--- src/rtl/uart_rx_pkg.sv ---
// uart_rx_pkg: receiver FSM state encoding and default frame geometry.
package uart_rx_pkg;
  localparam int DEFAULT_DIVIDER = 4096;
  localparam int DEFAULT_CHAR_W = 8;
  typedef enum logic [2:0] {IDLE, START, DATA, PARITY, STOP, DELIVER, BREAK} rx_state_t;
endpackage

--- src/rtl/uart_bit_timer.sv ---
// uart_bit_timer: bit-period down-counter with a half-period load for start-bit centring.
module uart_bit_timer #(
  parameter int DIVIDER = 4096
) (
  input  logic clk_i,
  input  logic rst_ni,
  input  logic half_load_i,
  output logic tick_o
);
  localparam int TW = $clog2(DIVIDER);
  logic [TW-1:0] cnt_q, cnt_d;
  assign tick_o = cnt_q == '0;
  always_comb cnt_d = half_load_i ? TW'(DIVIDER / 2 - 1) : tick_o ? TW'(DIVIDER - 1) : cnt_q - TW'(1);
  always_ff @(posedge clk_i or negedge rst_ni)
    if (!rst_ni) cnt_q <= TW'(DIVIDER - 1);
    else cnt_q <= cnt_d;
endmodule

--- src/rtl/uart_rx_framed.sv ---
// uart_rx_framed: framed UART receiver with valid/ready output and error pulses.
// Define UART_RX_PARITY_EN to expect one parity bit after the data bits.
module uart_rx_framed
  import uart_rx_pkg::*;
#(
  parameter int DIVIDER = DEFAULT_DIVIDER,
  parameter int CHAR_W = DEFAULT_CHAR_W,
  parameter int STOP_BITS = 1,
  parameter int SYNC_STAGES = 2,
  parameter bit PARITY_ODD = 1'b0
) (
  input  logic              clock_50M,
  input  logic              n_reset,
  input  logic              uart_rx_pin,
  output logic [CHAR_W-1:0] rx_data,
  output logic              rx_valid,
  input  logic              rx_ready,
  output logic              busy,
  output logic              framing_error,
  output logic              parity_error,
  output logic              overrun
);
  localparam int IW = 4;
  localparam logic [IW-1:0] LAST_DATA = IW'(CHAR_W - 1);
  localparam logic [IW-1:0] LAST_STOP = IW'(STOP_BITS - 1);
  logic [SYNC_STAGES-1:0] sync_q;
  logic line, prev_q, tick, half_load;
  rx_state_t state_q, state_d;
  logic [CHAR_W-1:0] sr_q, sr_d, rx_data_q, rx_data_d;
  logic [IW-1:0] idx_q, idx_d;
  logic stop_bad_q, stop_bad_d, parity_bad_q, parity_bad_d;
  logic rx_valid_q, rx_valid_d, ferr_q, ferr_d, ovr_q, ovr_d;
`ifdef UART_RX_PARITY_EN
  logic perr_q, perr_d;
`endif
  assign line = sync_q[SYNC_STAGES-1];
  uart_bit_timer #(.DIVIDER(DIVIDER)) u_timer (
    .clk_i(clock_50M),
    .rst_ni(n_reset),
    .half_load_i(half_load),
    .tick_o(tick)
  );
  always_comb begin
    state_d = state_q;
    sr_d = sr_q;
    idx_d = idx_q;
    stop_bad_d = stop_bad_q;
    parity_bad_d = parity_bad_q;
    rx_data_d = rx_data_q;
    rx_valid_d = rx_valid_q & ~rx_ready;
    ferr_d = 1'b0;
    ovr_d = 1'b0;
    half_load = 1'b0;
`ifdef UART_RX_PARITY_EN
    perr_d = 1'b0;
`endif
    case (state_q)
      // prev_q must be 1 so a line that never returned high cannot re-arm
      IDLE: if (prev_q & ~line) begin
        state_d = START;
        half_load = 1'b1;
        idx_d = '0;
        stop_bad_d = 1'b0;
        parity_bad_d = 1'b0;
      end
      START: if (tick) state_d = line ? IDLE : DATA;
      DATA: if (tick) begin
        sr_d = {line, sr_q[CHAR_W-1:1]};
        idx_d = idx_q + IW'(1);
        if (idx_q == LAST_DATA) begin
          idx_d = '0;
`ifdef UART_RX_PARITY_EN
          state_d = PARITY;
`else
          state_d = STOP;
`endif
        end
      end
      PARITY: if (tick) begin
        parity_bad_d = line != (^sr_q ^ PARITY_ODD);
        state_d = STOP;
      end
      STOP: if (tick) begin
        stop_bad_d = stop_bad_q | ~line;
        idx_d = idx_q + IW'(1);
        if (idx_q == LAST_STOP) begin
          state_d = stop_bad_d ? BREAK : DELIVER;
          ferr_d = stop_bad_d;
        end
      end
      DELIVER: begin
        state_d = IDLE;
`ifdef UART_RX_PARITY_EN
        perr_d = parity_bad_q;
`endif
        if (!parity_bad_q) begin
          if (!rx_valid_q || rx_ready) begin
            rx_data_d = sr_q;
            rx_valid_d = 1'b1;
          end else ovr_d = 1'b1;
        end
      end
      BREAK: if (line) state_d = IDLE;
      default: state_d = IDLE;
    endcase
  end
  always_ff @(posedge clock_50M or negedge n_reset)
    if (!n_reset) begin
      sync_q <= '1;
      prev_q <= 1'b1;
      state_q <= IDLE;
      sr_q <= '0;
      idx_q <= '0;
      stop_bad_q <= 1'b0;
      parity_bad_q <= 1'b0;
      rx_data_q <= '0;
      rx_valid_q <= 1'b0;
      ferr_q <= 1'b0;
      ovr_q <= 1'b0;
    end else begin
      sync_q <= {sync_q[SYNC_STAGES-2:0], uart_rx_pin};
      prev_q <= line;
      state_q <= state_d;
      sr_q <= sr_d;
      idx_q <= idx_d;
      stop_bad_q <= stop_bad_d;
      parity_bad_q <= parity_bad_d;
      rx_data_q <= rx_data_d;
      rx_valid_q <= rx_valid_d;
      ferr_q <= ferr_d;
      ovr_q <= ovr_d;
    end
`ifdef UART_RX_PARITY_EN
  always_ff @(posedge clock_50M or negedge n_reset)
    if (!n_reset) perr_q <= 1'b0;
    else perr_q <= perr_d;
  assign parity_error = perr_q;
`else
  assign parity_error = 1'b0;
`endif
  assign rx_data = rx_data_q;
  assign rx_valid = rx_valid_q;
  assign framing_error = ferr_q;
  assign overrun = ovr_q;
  assign busy = state_q != IDLE;
endmodule

--- config.mk ---
export PLATFORM = ihp-sg13g2
export DESIGN_NAME = uart_rx_framed
export DESIGN_NICKNAME = d
export VERILOG_FILES = /design/src/rtl/uart_rx_pkg.sv /design/src/rtl/uart_bit_timer.sv /design/src/rtl/uart_rx_framed.sv
export SDC_FILE = /design/constraint.sdc
export NUM_CORES = 1
export LEC_CHECK = 0
export ABC_AREA = 0
export BUFFER_PORTS_ARGS = -buffer_cell sg13g2_buf_2
export CAP_MARGIN = 5
export CORE_UTILIZATION = 55
export DETAILED_ROUTE_END_ITERATION = 16
export GPL_ROUTABILITY_DRIVEN = 0
export PLACE_DENSITY = 0.82
export SLEW_MARGIN = 20
export SYNTH_ARGS = -nofsm -noshare
export SYNTH_HDL_FRONTEND = slang
export SYNTH_SLANG_ARGS = --single-unit
--- constraint.sdc ---
create_clock -name clock_50M -period 2.38 [get_ports clock_50M]
set_input_delay 0.714 -clock clock_50M [delete_from_list [all_inputs] [get_ports clock_50M]]
set_output_delay 0.714 -clock clock_50M [all_outputs]
set_load 0.005 [all_outputs]
### Yosys cells after proc, flatten, opt, wreduce, memory -nomap -nowiden

Index checks and enable logic that the tools add are counted.

| operators by class | value |
|---|---|
| $add $sub $neg | 2 |
| eq/ne operators | 16 |
| multiplexer cells | 34 |
| bitwise logic cells | 6 |
| reduce and logical (&&, ||, !) cells | 16 |

Operators with widths:

| kind | number |
|---|---|
| 2-to-1 mux 12 bit | 2 |
| 2-to-1 mux 3 bit | 8 |
| case mux 3 bit (6 select lines) | 1 |
| 2-to-1 mux 4 bit | 4 |
| 2-to-1 mux 1 bit | 14 |
| zero test 12 bit | 1 |
| case mux 4 bit (3 select lines) | 1 |
| subtractor 12 x 1 -> 12 bit, second input constant | 1 |
| equality test 3 bit, second input constant | 3 |
| AND reduction 3 bit | 3 |
| inequality test 2 x 1 -> 1 bit, second input constant | 4 |
| inequality test 2 bit, second input constant | 4 |
| AND reduction 8 bit | 1 |
| XOR reduction 8 bit | 1 |
| equality test 3 x 2 -> 1 bit, second input constant | 2 |
| nonzero test 3 bit | 2 |
| adder 4 x 1 -> 4 bit, second input constant | 1 |
| equality test 4 x 3 -> 1 bit, second input constant | 1 |
| zero test 4 bit | 1 |
| 2-to-1 mux 2 bit | 2 |
| case mux 1 bit (2 select lines) | 2 |
| AND reduction 4 bit | 1 |
| nonzero test 2 bit | 2 |
| equality test 3 x 1 -> 1 bit, second input constant | 1 |
| other kinds (8) | 11 |

| storage, ports and cells | value |
|---|---|
| register bits after elaboration | 43 |
| input bits | 4 |
| output and inout bits | 13 |
| logic and storage cells | 86 |

### Depth between registers and ports, before layout

Gate-level depths: netlist of run 1.

| logic depth | value |
|---|---|
| depth after elaboration | 6 |
| mapped depth | 6 |
| mapped depth without buffers | 5 |

### By module

From an unflattened synthesis of run 1, not the netlist that was laid out.

| unflattened totals | value |
|---|---|
| cell total of the unflattened synthesis | 203 |
| area total of the unflattened synthesis | 3873.7 um^2 |

Modules (own cells, without submodules):

| module | instances | cells an instance | area each (um^2) | seq. area each (um^2) |
|---|---|---|---|---|
| uart_rx_framed | 1 | 141 | 2741.6 | 1518.7 |
| uart_bit_timer | 1 | 62 | 1132.2 | 587.9 |

### Worst setup path after synthesis of run 1

No wires, ideal clock.

| timing | value |
|---|---|
| path kind | input -> register |
| from | in rx_ready |
| to | reg rx_data_q[3], in the netlist rx_data[3] |
| library setup time | 0.122 ns |
| arrival | 1.214 ns |
| data required time | 2.258 ns |
| path slack | 1.044 ns |
| stages on the path | 4 |
| path through | nand2b_1 > nand2b_1 > buf_1 > mux2_1 |

| on the way | value |
|---|---|
| longest elaborated chain between the ends | 2 |

RTL lines:

| item | line | RTL |
|---|---|---|
| start: declaration | uart_rx_framed.sv:17 | `input logic rx_ready,` |
| logical OR 1 bit | uart_rx_framed.sv:97 | `if (!rx_valid_q \|\| rx_ready) begin` |
| AND reduction 3 bit (no line) | - |  |
| end signal: assignment | uart_rx_framed.sv:128 | `rx_data_q <= rx_data_d;` |
| end: declaration | uart_rx_framed.sv:29 | `logic [CHAR_W-1:0] sr_q, sr_d, rx_data_q, rx_data_d;` |

No other way between the ends.
A chain may end at the register's enable or synchronous reset.

### Worst setup path after layout of run 1

| timing | value |
|---|---|
| from | reg u_timer.cnt_q[0] |
| to | reg idx_q[3] |

| on the way | value |
|---|---|
| longest elaborated chain between the ends | 3 |

RTL lines:

| item | line | RTL |
|---|---|---|
| start: declaration | uart_bit_timer.sv:11 | `logic [TW-1:0] cnt_q, cnt_d;` |
| start signal: assignment | uart_bit_timer.sv:15 | `if (!rst_ni) cnt_q <= TW'(DIVIDER - 1);` |
| start signal: assignment | uart_bit_timer.sv:16 | `else cnt_q <= cnt_d;` |
| zero test 12 bit * | uart_bit_timer.sv:12 | `assign tick_o = cnt_q == '0;` |
| inequality test 2 x 1 -> 1 bit (no line) | - |  |
| AND reduction 4 bit (no line) * | - |  |
| end signal: assignment | uart_rx_framed.sv:125 | `idx_q <= idx_d;` |
| end: declaration | uart_rx_framed.sv:30 | `logic [IW-1:0] idx_q, idx_d;` |

Every way passes the cells marked *; elsewhere a longest branch is shown, timed or not.

==> metrics.txt, run 1 <==
Critical Path AT 1.70 ns; ant diodes 0; startpoint types flip-flop; Hold Path Class reg -> reg; CP endpoint kind flip-flop; DR WL/cell approximately 23 microns; worst reg-to-reg setup slack between 0.7 and 0.8 ns; Post-Route Utilization 0.623; via count roughly 1400; R2R depth 6; Starting Density 0.568; Crit path largest cell delay ~0.3 ns; Pre-antenna DRT Iters 4; most frequent CP cell nor4_2; hold bufs inserted after CTS 0; Buffers on Ports 15; worst r2r src u_timer.cnt_q[0]$_DFF_PN1_; Worst EP required approximately 2.5 ns; post-route ant nets 0; # H-tree levels 3; Crit path max-delay family simple AND/OR/NAND/NOR gates; clock share of power 0.196; fin. max-slew vios 0; post-synthesis xor/xnor area fraction 0.0714; Iteration-0 DRC Markers between 80 and 90; sequential share of power 0.728; Synth Warn # 1; Die H between 100 and 150 microns; Setup Skew 0.00449 ns; CTS tree done; Post-Route WL 5.11 mm; P_leak around 0.17 uW; Synth Register Bits 43; CTS Buf Count 9; Synth Cell Area around 3700 sq um; die extent in x ~120 microns; Core Footprint 6440 sq um; crit path cell chain nand4_1 > nor4_2 > buf_1 > nand3_1 > nor4_2 > a21o_1; status finished clean; setup tns final 0 ns; Top Ports 17; Bufs on Longest Clock Path 2; Tcrit/Tclk final 0.667; Nets 222; Hold Vio Cnt, Final 0; Syn Inst Count 184; Rows 21; Max Fclk about 630 MHz; antenna violations before repair 0; Min-Delay Startpoint sync_q[0]$_DFF_PN1_; post-synth cell types 28; complex-gate fraction of the synthesized area 0.0694; max-fanout violation count 0; Critical path buffers and inverters 1; Max Cap Viol 0; vias in the first global route roughly 1400; RSZ-0062 raised after global routing false; GRT overflow 0; Final HPWL DP 3.95 mm; Worst path slowest cell nand4_1; Crit. Startpoint u_timer.cnt_q[0]$_DFF_PN1_; Clock Latency Late Sink between 0.2 and 0.25 ns; main combinational cell family by area after synthesis simple AND/OR/NAND/NOR gates; Slew @ Worst Pin around 0.5 ns; final setup violation count 0; Cell Pwr Density 378 nW/um^2; Die ar. 13600 sq um; fin crit period around 1.6 ns; # DRC 0; Total GRT Usage 0.0562; Crit. path cell count 6; Switching Share 0.171; crit path kind reg -> reg; clk sinks between 40 and 50; Post-CTS Setup Inserts 0; syn nets ~190; mean post-synth cell area between 15 and 20 sq um; Clk pin slew, worst setup/hold paths around 0.04 ns; Hold Slack a little under 0.2 ns; pin count of the biggest net entering global routing 9; switching power total roughly 260 uW; CP Max Fanout 6; vias per cell 6.21; maximum VDD drop between 0.004 and 0.005 V; root buffer selected by CTS buf_4; Logic pwr share 0.076; Simple-Gate Fraction of Synth Area 0.173; mux share of post-synthesis cell area 0.0893; reg2reg end idx_q[3]$_DFFE_PN0P_; PostCTS Resize Cnt 0; Rel. slew slack 0.800; # Taps 0; Pint roughly 1300 uW; Area Overhead vs Synth 9.62%; Critical Path Sink idx_q[3]$_DFFE_PN0P_; global-route wire length before repair 8.63 mm; sequential fraction of the synthesis area 0.576; share of cells above drive strength 1 0.131
==> cell type report <==
type,count,area (sq um)
clock buffer,9,131
clock inverter,5,27.2
fill,317,2430
inverter,5,27.2
multi-input combinational,129,1470
sequential,43,2110
tie,1,7.26
timing repair buffer,29,238
==> state kept, by name (all words and copies together), names as in the netlist <==
signal	count
prev_q	1
framing_error	1
sr_q	8
rx_valid	1
stop_bad_q	1
parity_bad_q	1
sync_q	2
rx_data	8
state_q	3
idx_q	4
u_timer.cnt_q	12
overrun	1
==> power groups by stage <==
stage	combinational, uW	sequential [uW]	clock [uW]
detailed placement	113	1110	0
CTS	116	1100	305
finish	116	1100	297
floorplan	80.3	1100	0
global route	131	1110	333
global placement	104	1110	0
==> Yosys cell counts <==
cell type | instances | area, sq um
xor2_1 | 6 | 87.1
a221oi_1 | 1 | 14.5
nor3_1 | 2 | 18.1
nand4_1 | 2 | 21.8
and2_1 | 3 | 27.2
and3_1 | 1 | 12.7
nor2b_1 | 3 | 27.2
nand3b_1 | 1 | 12.7
nor2_1 | 19 | 138
or2_2 | 1 | 10.9
inv_1 | 5 | 27.2
nand2_1 | 13 | 94.3
a21oi_1 | 6 | 54.4
nor4_1 | 3 | 32.7
buf_1 | 6 | 43.5
xnor2_1 | 12 | 174
nand3_1 | 7 | 63.5
a22oi_1 | 1 | 10.8
o21ai_1 | 12 | 109
or4_1 | 1 | 14.5
and4_1 | 2 | 29.0
nor4_2 | 3 | 65.3
mux2_1 | 18 | 327
nand2b_1 | 7 | 63.5
tielo | 1 | 7.26
a21oi_2 | 1 | 14.5
a21o_1 | 4 | 50.8
dfrbpq_1 | 43 | 2110
==> cells in the final DEF, fill, tap and decap left out, types with 3 or more instances in the layout <==
master and count:
dfrbpq_1 43, nor2_1 19, mux2_1 18, buf_2 15
buf_1 14, nand2_1 13, xnor2_1 12, o21ai_1 12
inv_1 10, buf_4 9, nand2b_1 7, nand3_1 7
xor2_1 6, a21oi_1 6, a21o_1 4, nor4_1 3
and2_1 3, nor4_2 3, nor2b_1 3
==> cells by family after synthesis <==
kind of cell | count (synthesis)
compound gates | 25
other cells | 1
simple gates | 68
xor+xnor | 18
buf+inv | 11
mux | 18
flops | 43
==> metal layers <==
layer,up-vias,track usage,wire (microns)
Metal2,605,0.150,2830
Metal1,735,-,-
Metal3,32,0.0826,2150
Metal4,0,0.00105,136
Metal5,-,0,0
==> per-stage QoR <==
stage / setup WS (ns) / cells / total power [uW] / instance area (sq um)
2_1_floorplan: 1.04 / 184 / 1180 / 3660
3_3_place_gp: 0.944 / 207 / 1210 / 3850
3_5_place_dp: 0.820 / 207 / 1230 / 3850
4_1_cts: 0.804 / 221 / 1520 / 4010
5_1_grt: 0.676 / 221 / 1570 / 4010
6_report: 0.792 / 221 / 1520 / 4010
==> worst min path at each step <==
| stage | end | slack, ns | cells past startpoint |
|---|---|---|---|
| after CTS | sync_q[1]$_DFF_PN1_ | 0.20 | 0 |
| after floorplan | sync_q[1]$_DFF_PN1_ | 0.18 | 0 |
| after global placement | sync_q[1]$_DFF_PN1_ | 0.19 | 0 |
| after detailed placement | sync_q[1]$_DFF_PN1_ | 0.19 | 0 |
| final | sync_q[1]$_DFF_PN1_ | 0.20 | 0 |
| after global routing | sync_q[1]$_DFF_PN1_ | 0.21 | 0 |
Note: power is estimated with default switching activity, not from simulation.
==> run 2, diff against run 1 <==
==> constraint.sdc (replaced) <==
create_clock -name clock_50M -period 1.7 [get_ports clock_50M]
set_input_delay 0.51 -clock clock_50M [delete_from_list [all_inputs] [get_ports clock_50M]]
set_output_delay 0.51 -clock clock_50M [all_outputs]
set_load 0.005 [all_outputs]
==> run 2 against run 1 <==
Compared with the run above: critical path depth decreased by 1; combinational power grew 34%; sequential power grew 40%; final cell count rose by 1.4%; first-iteration DRC count is 47% higher; die area unchanged; setup slack got worse by 0.56 ns; register-to-register slack lost 0.56 ns.
==> metrics.txt, run 2 (synthesis results as in run 1) <==
via count approximately 1400; # DRC 0; Rows 21; Slew @ Worst Pin 0.512 ns; status finished clean; max reg flops 12; Post-CTS Setup Inserts 0; DP Area just under 4000 sq um; Crit path largest cell delay between 0.3 and 0.4 ns; Hold Path Class reg -> reg; Nets between 200 and 250; hold bufs inserted after CTS 0; CP Max Fanout 6; crit path cell chain nand4_1 > nor4_2 > nand3_1 > nor4_2 > a21o_1; Buffers on Ports 15; Hold Slack approximately 0.20 ns; Pre-antenna DRT Iters 4; fin crit period between 1 and 1.5 ns; Top Ports 17; crit path kind reg -> reg; Area Overhead vs Synth 10.4%; Starting Density 0.568; worst reg-to-reg setup slack roughly 0.23 ns; fin. max-slew vios 0; Worst EP required 1.81 ns; startpoint types flip-flop; commonest non-fill, non-tap cell in the layout dfrbpq_1; commonest cells after routing, fill and taps aside dfrbpq_1, nor2_1, mux2_1, buf_2, buf_1; Bufs on Longest Clock Path 2; Cell Pwr Density 525 nW/um^2; WHS Endpoint sync_q[1]$_DFF_PN1_; CTS Buf Count 9; vias per cell 6.34; Critical path buffers and inverters 0; vias in the first global route 1483; Rel. slew slack 0.796; Post-Route WL around 5.2 mm; Final Instance Count excl. Fillers ~220; Final HPWL DP between 3 and 4 mm; ant diodes 0; max-fanout violation count 0; RSZ-0062 raised after global routing false; placed insts 210; Worst path slowest cell nor4_2; GRT overflow 0; share of cells above drive strength 1 0.143; DR WL/cell 23.2 microns; Final Cell Area between 4000 and 5000 sq um; Die H between 100 and 150 microns; die extent in x between 100 and 150 microns; Iteration-0 DRC Markers 119; Hold Vio Cnt, Final 0; CP endpoint kind flip-flop; PostCTS Resize Cnt 0; Min-Delay Startpoint sync_q[0]$_DFF_PN1_; # Taps 0; final setup violation count 0; Clk pin slew, worst setup/hold paths 0.04 ns; root buffer selected by CTS buf_4; Tcrit/Tclk final 0.863; Max Cap Viol 0; Total GRT Usage 0.0563; Core Footprint 6440 sq um; Clock Latency Late Sink between 0.2 and 0.25 ns; hold depth 0; R2R depth 5; Die ar. between 10000 and 15000 sq um; worst r2r src u_timer.cnt_q[0]$_DFF_PN1_; setup tns final 0 ns; Critical Path AT approximately 1.6 ns; post-route ant nets 0; clk sinks 43; # H-tree levels 3; Setup Skew 0.00505 ns; reg2reg end idx_q[3]$_DFFE_PN0P_; register with the most flip-flops u_timer.cnt_q; most frequent CP cell nor4_2; CTS tree done; antenna violations before repair 0; P_leak about 0.17 uW; maximum VDD drop around 0.0066 V; global-route wire length before repair ~8.6 mm; # fillers between 300 and 400; Crit path max-delay family simple AND/OR/NAND/NOR gates; Max Fclk a little under 700 MHz; pin count of the biggest net entering global routing 9
-- run 2: cell types whose count changed in the layout (fill, tap and decap cells not counted) --
cell	previous run	this run
buf_2	15	18
-- run 2: through the flow --
| stage | setup slack [ns] | total power [uW] | utilization |
|---|---|---|---|
| 2_1_floorplan | 0.383 | 1660 | - |
| 3_3_place_gp | 0.365 | 1700 | 0.602 |
| 3_5_place_dp | 0.263 | 1720 | 0.602 |
| 4_1_cts | 0.221 | 2130 | 0.627 |
| 5_1_grt | 0.0701 | 2200 | 0.627 |
| 6_report | 0.232 | 2120 | 0.627 |
-- run 2: report_power, final --
part | switching [uW] | internal (uW)
logic | 81.9 | 74.1
registers | 59.0 | 1480
clock network | 219 | 203
-- run 2: final cells by class --
class                           count  area, sq um  share of cell area
Tie cell                            1         7.26             0.00180
Timing Repair Buffer               32          265              0.0656
Inverter                            5         27.2             0.00674
Clock buffer                        9          131              0.0324
Multi-Input combinational cell    129         1470               0.365
Sequential cell                    43         2110               0.522
Clock inverter                      5         27.2             0.00674
-- run 2: how the worst max path moves through the flow --
stage                             endpoint                        from  cells after the start  slack [ns]
finish                idx_q[3]$_DFFE_PN0P_  u_timer.cnt_q[0]$_DFF_PN1_                      5        0.23
detailed placement    idx_q[3]$_DFFE_PN0P_  u_timer.cnt_q[0]$_DFF_PN1_                      5        0.26
global placement    state_q[0]$_DFFE_PN0P_  u_timer.cnt_q[0]$_DFF_PN1_                      6        0.37
global route        state_q[0]$_DFFE_PN0P_  u_timer.cnt_q[0]$_DFF_PN1_                      6        0.07
CTS                                   busy      state_q[0]$_DFFE_PN0P_                      4        0.22
floorplan             idx_q[3]$_DFFE_PN0P_  u_timer.cnt_q[0]$_DFF_PN1_                      5        0.38
-- run 2: layer usage --
layer | track usage | up-vias | wire length, microns
Metal4 | 0.00246 | 2 | 214
Metal2 | 0.151 | 633 | 2830
Metal3 | 0.0813 | 42 | 2150
Metal1 | - | 743 | -
Metal5 | 0 | - | 6
-- run 2: worst register-to-register path: stages (launching register included) --
cell and delay (ns):
dfrbpq_1 0.24, nand4_1 0.28, nor4_2 0.32, nand3_1 0.20
nor4_2 0.20, a21o_1 0.11
==> run 3, diff against run 2 <==
--- a/config.mk
+++ b/config.mk
@@ -9,6 +9,7 @@
 export BUFFER_PORTS_ARGS = -buffer_cell sg13g2_buf_2
 export CAP_MARGIN = 5
 export CORE_UTILIZATION = 55
+export CTS_BUF_LIST = sg13g2_buf_2
 export DETAILED_ROUTE_END_ITERATION = 16
 export GPL_ROUTABILITY_DRIVEN = 0
 export PLACE_DENSITY = 0.82
==> run 3 against run 2 <==
Compared with the run above: via count decreased by 1.9%; setup slack got worse by 0.036 ns; hold slack improved by 0.0060 ns; critical path depth decreased by 1; critical path type is now reg -> out; largest cell class unchanged; highest routed layer is now Metal4.
==> metrics.txt, run 3 (synthesis results as in run 1) <==
status finished clean; Final Cell Area 3990 sq um; PostCTS Resize Cnt 0; DR WL/cell between 20 and 25 microns; Iteration-0 DRC Markers roughly 130; CP endpoint kind output port; antenna violations before repair 0; setup tns final 0 ns; post-route ant nets 0; pin count of the biggest net entering global routing 9; CTS tree done; hold bufs inserted after CTS 0; max reg flops 12; Metal2 wire length between 2 and 3 mm; final setup violation count 0; global-route wire length before repair 8.60 mm; Final HPWL DP 4.00 mm; Critical Path AT just under 1 ns; max-fanout violation count 0; GRT overflow 0; Hold Path Class reg -> reg; Slew @ Worst Pin approximately 0.50 ns; Nets around 230; commonest non-fill, non-tap cell in the layout dfrbpq_1; # DRC 0; Max Fclk 665 MHz; Top Ports 17; DP Area around 3900 sq um; register with the most flip-flops u_timer.cnt_q; Buffers on Ports 15; vias per cell about 6.2; Setup Skew about 0.011 ns; Rel. slew slack 0.801; fin. max-slew vios 0; commonest cells after routing, fill and taps aside dfrbpq_1, buf_2, nor2_1; Total GRT Usage 0.0560; # H-tree levels 3; Hold Vio Cnt, Final 0; Worst EP required 1.19 ns; Cell Pwr Density roughly 500 nW/um^2; CP Max Fanout 8; Die H around 120 microns; ant diodes 0; routed length on Metal4 153 microns; die extent in x 117 microns; Core Footprint about 6400 sq um; # Taps 0; via count around 1400; maximum VDD drop 0.00655 V; crit path kind reg -> out; DR WL Metal3 approximately 2.1 mm; Area Overhead vs Synth 9.03%; share of cells above drive strength 1 0.143; Post-CTS Setup Inserts 0; clk sinks between 40 and 50; fin crit period ~1.5 ns; Bufs on Longest Clock Path 2; # fillers between 300 and 400; root buffer selected by CTS buf_2; Clk pin slew, worst setup/hold paths ~0.070 ns; Clock Latency Late Sink 0.25 ns; Tcrit/Tclk final 0.884; Pre-antenna DRT Iters 4; Post-Route WL roughly 5.2 mm; Die ar. between 10000 and 15000 sq um; startpoint types flip-flop; CTS Buf Count 9; Max Cap Viol 0; vias in the first global route about 1500; P_leak between 0.15 and 0.2 uW; Starting Density 0.568; Rows 21; RSZ-0062 raised after global routing false
==> run 3: cell types whose count changed in the layout (fill, tap and decap cells not counted) <==
cell and delta:
buf_4 -9, buf_2 +9
==> run 3: layout make-up <==
type / count / area, sq um / share of cell area
Tie cell: 1 / 7.26 / 0.00182
Clock buffer: 9 / 81.6 / 0.0205
Inverter: 5 / 27.2 / 0.00682
Sequential cell: 43 / 2110 / 0.528
Timing Repair Buffer: 32 / 265 / 0.0664
Clock inverter: 5 / 27.2 / 0.00682
Multi-Input combinational cell: 129 / 1470 / 0.369
==> run 3: final timing paths <==
kind	start	slack [ns]	cells after the start	endpoint
max in group asynchronous	n_reset	0.80	3	idx_q[3]$_DFFE_PN0P_
setup reg to reg	u_timer.cnt_q[0]$_DFF_PN1_	0.23	6	state_q[0]$_DFFE_PN0P_
min in group asynchronous	n_reset	0.48	1	u_timer.cnt_q[7]$_DFF_PN1_
hold / removal	sync_q[0]$_DFF_PN1_	0.20	0	sync_q[1]$_DFF_PN1_
setup / recovery	state_q[0]$_DFFE_PN0P_	0.20	4	busy
hold reg to reg	sync_q[0]$_DFF_PN1_	0.20	0	sync_q[1]$_DFF_PN1_
==> run 3: routing by layer <==
metal | track usage | vias to the layer above | share of wire
Metal5 | 0 | - | 0
Metal3 | 0.0806 | 40 | 0.41
Metal2 | 0.153 | 614 | 0.56
Metal1 | - | 739 | -
Metal4 | 0.00105 | 0 | 0.030
==> run 3: worst max-delay path, cell delays in order (launching register included) <==
cell      delay (ns)
dfrbpq_1        0.24
buf_1           0.15
nor2_1          0.17
nand2_1         0.09
buf_2           0.09
==> run 3: metrics by stage <==
stage	hold WS (ns)	worst slack, ns	instances	power [uW]	util
floorplan	0.184	0.383	184	1660	-
global placement	0.185	0.365	210	1700	0.602
detailed placement	0.185	0.263	210	1720	0.602
CTS	0.203	0.179	224	2020	0.619
global route	0.214	0.0596	224	2080	0.619
finish	0.203	0.196	224	2010	0.619
==> run 3: where the power goes <==
part | switching, uW | internal [uW]
Sequential | 58.2 | 1480
Clock | 209 | 113
Combinational | 81.6 | 74.1
Total | 349 | 1660
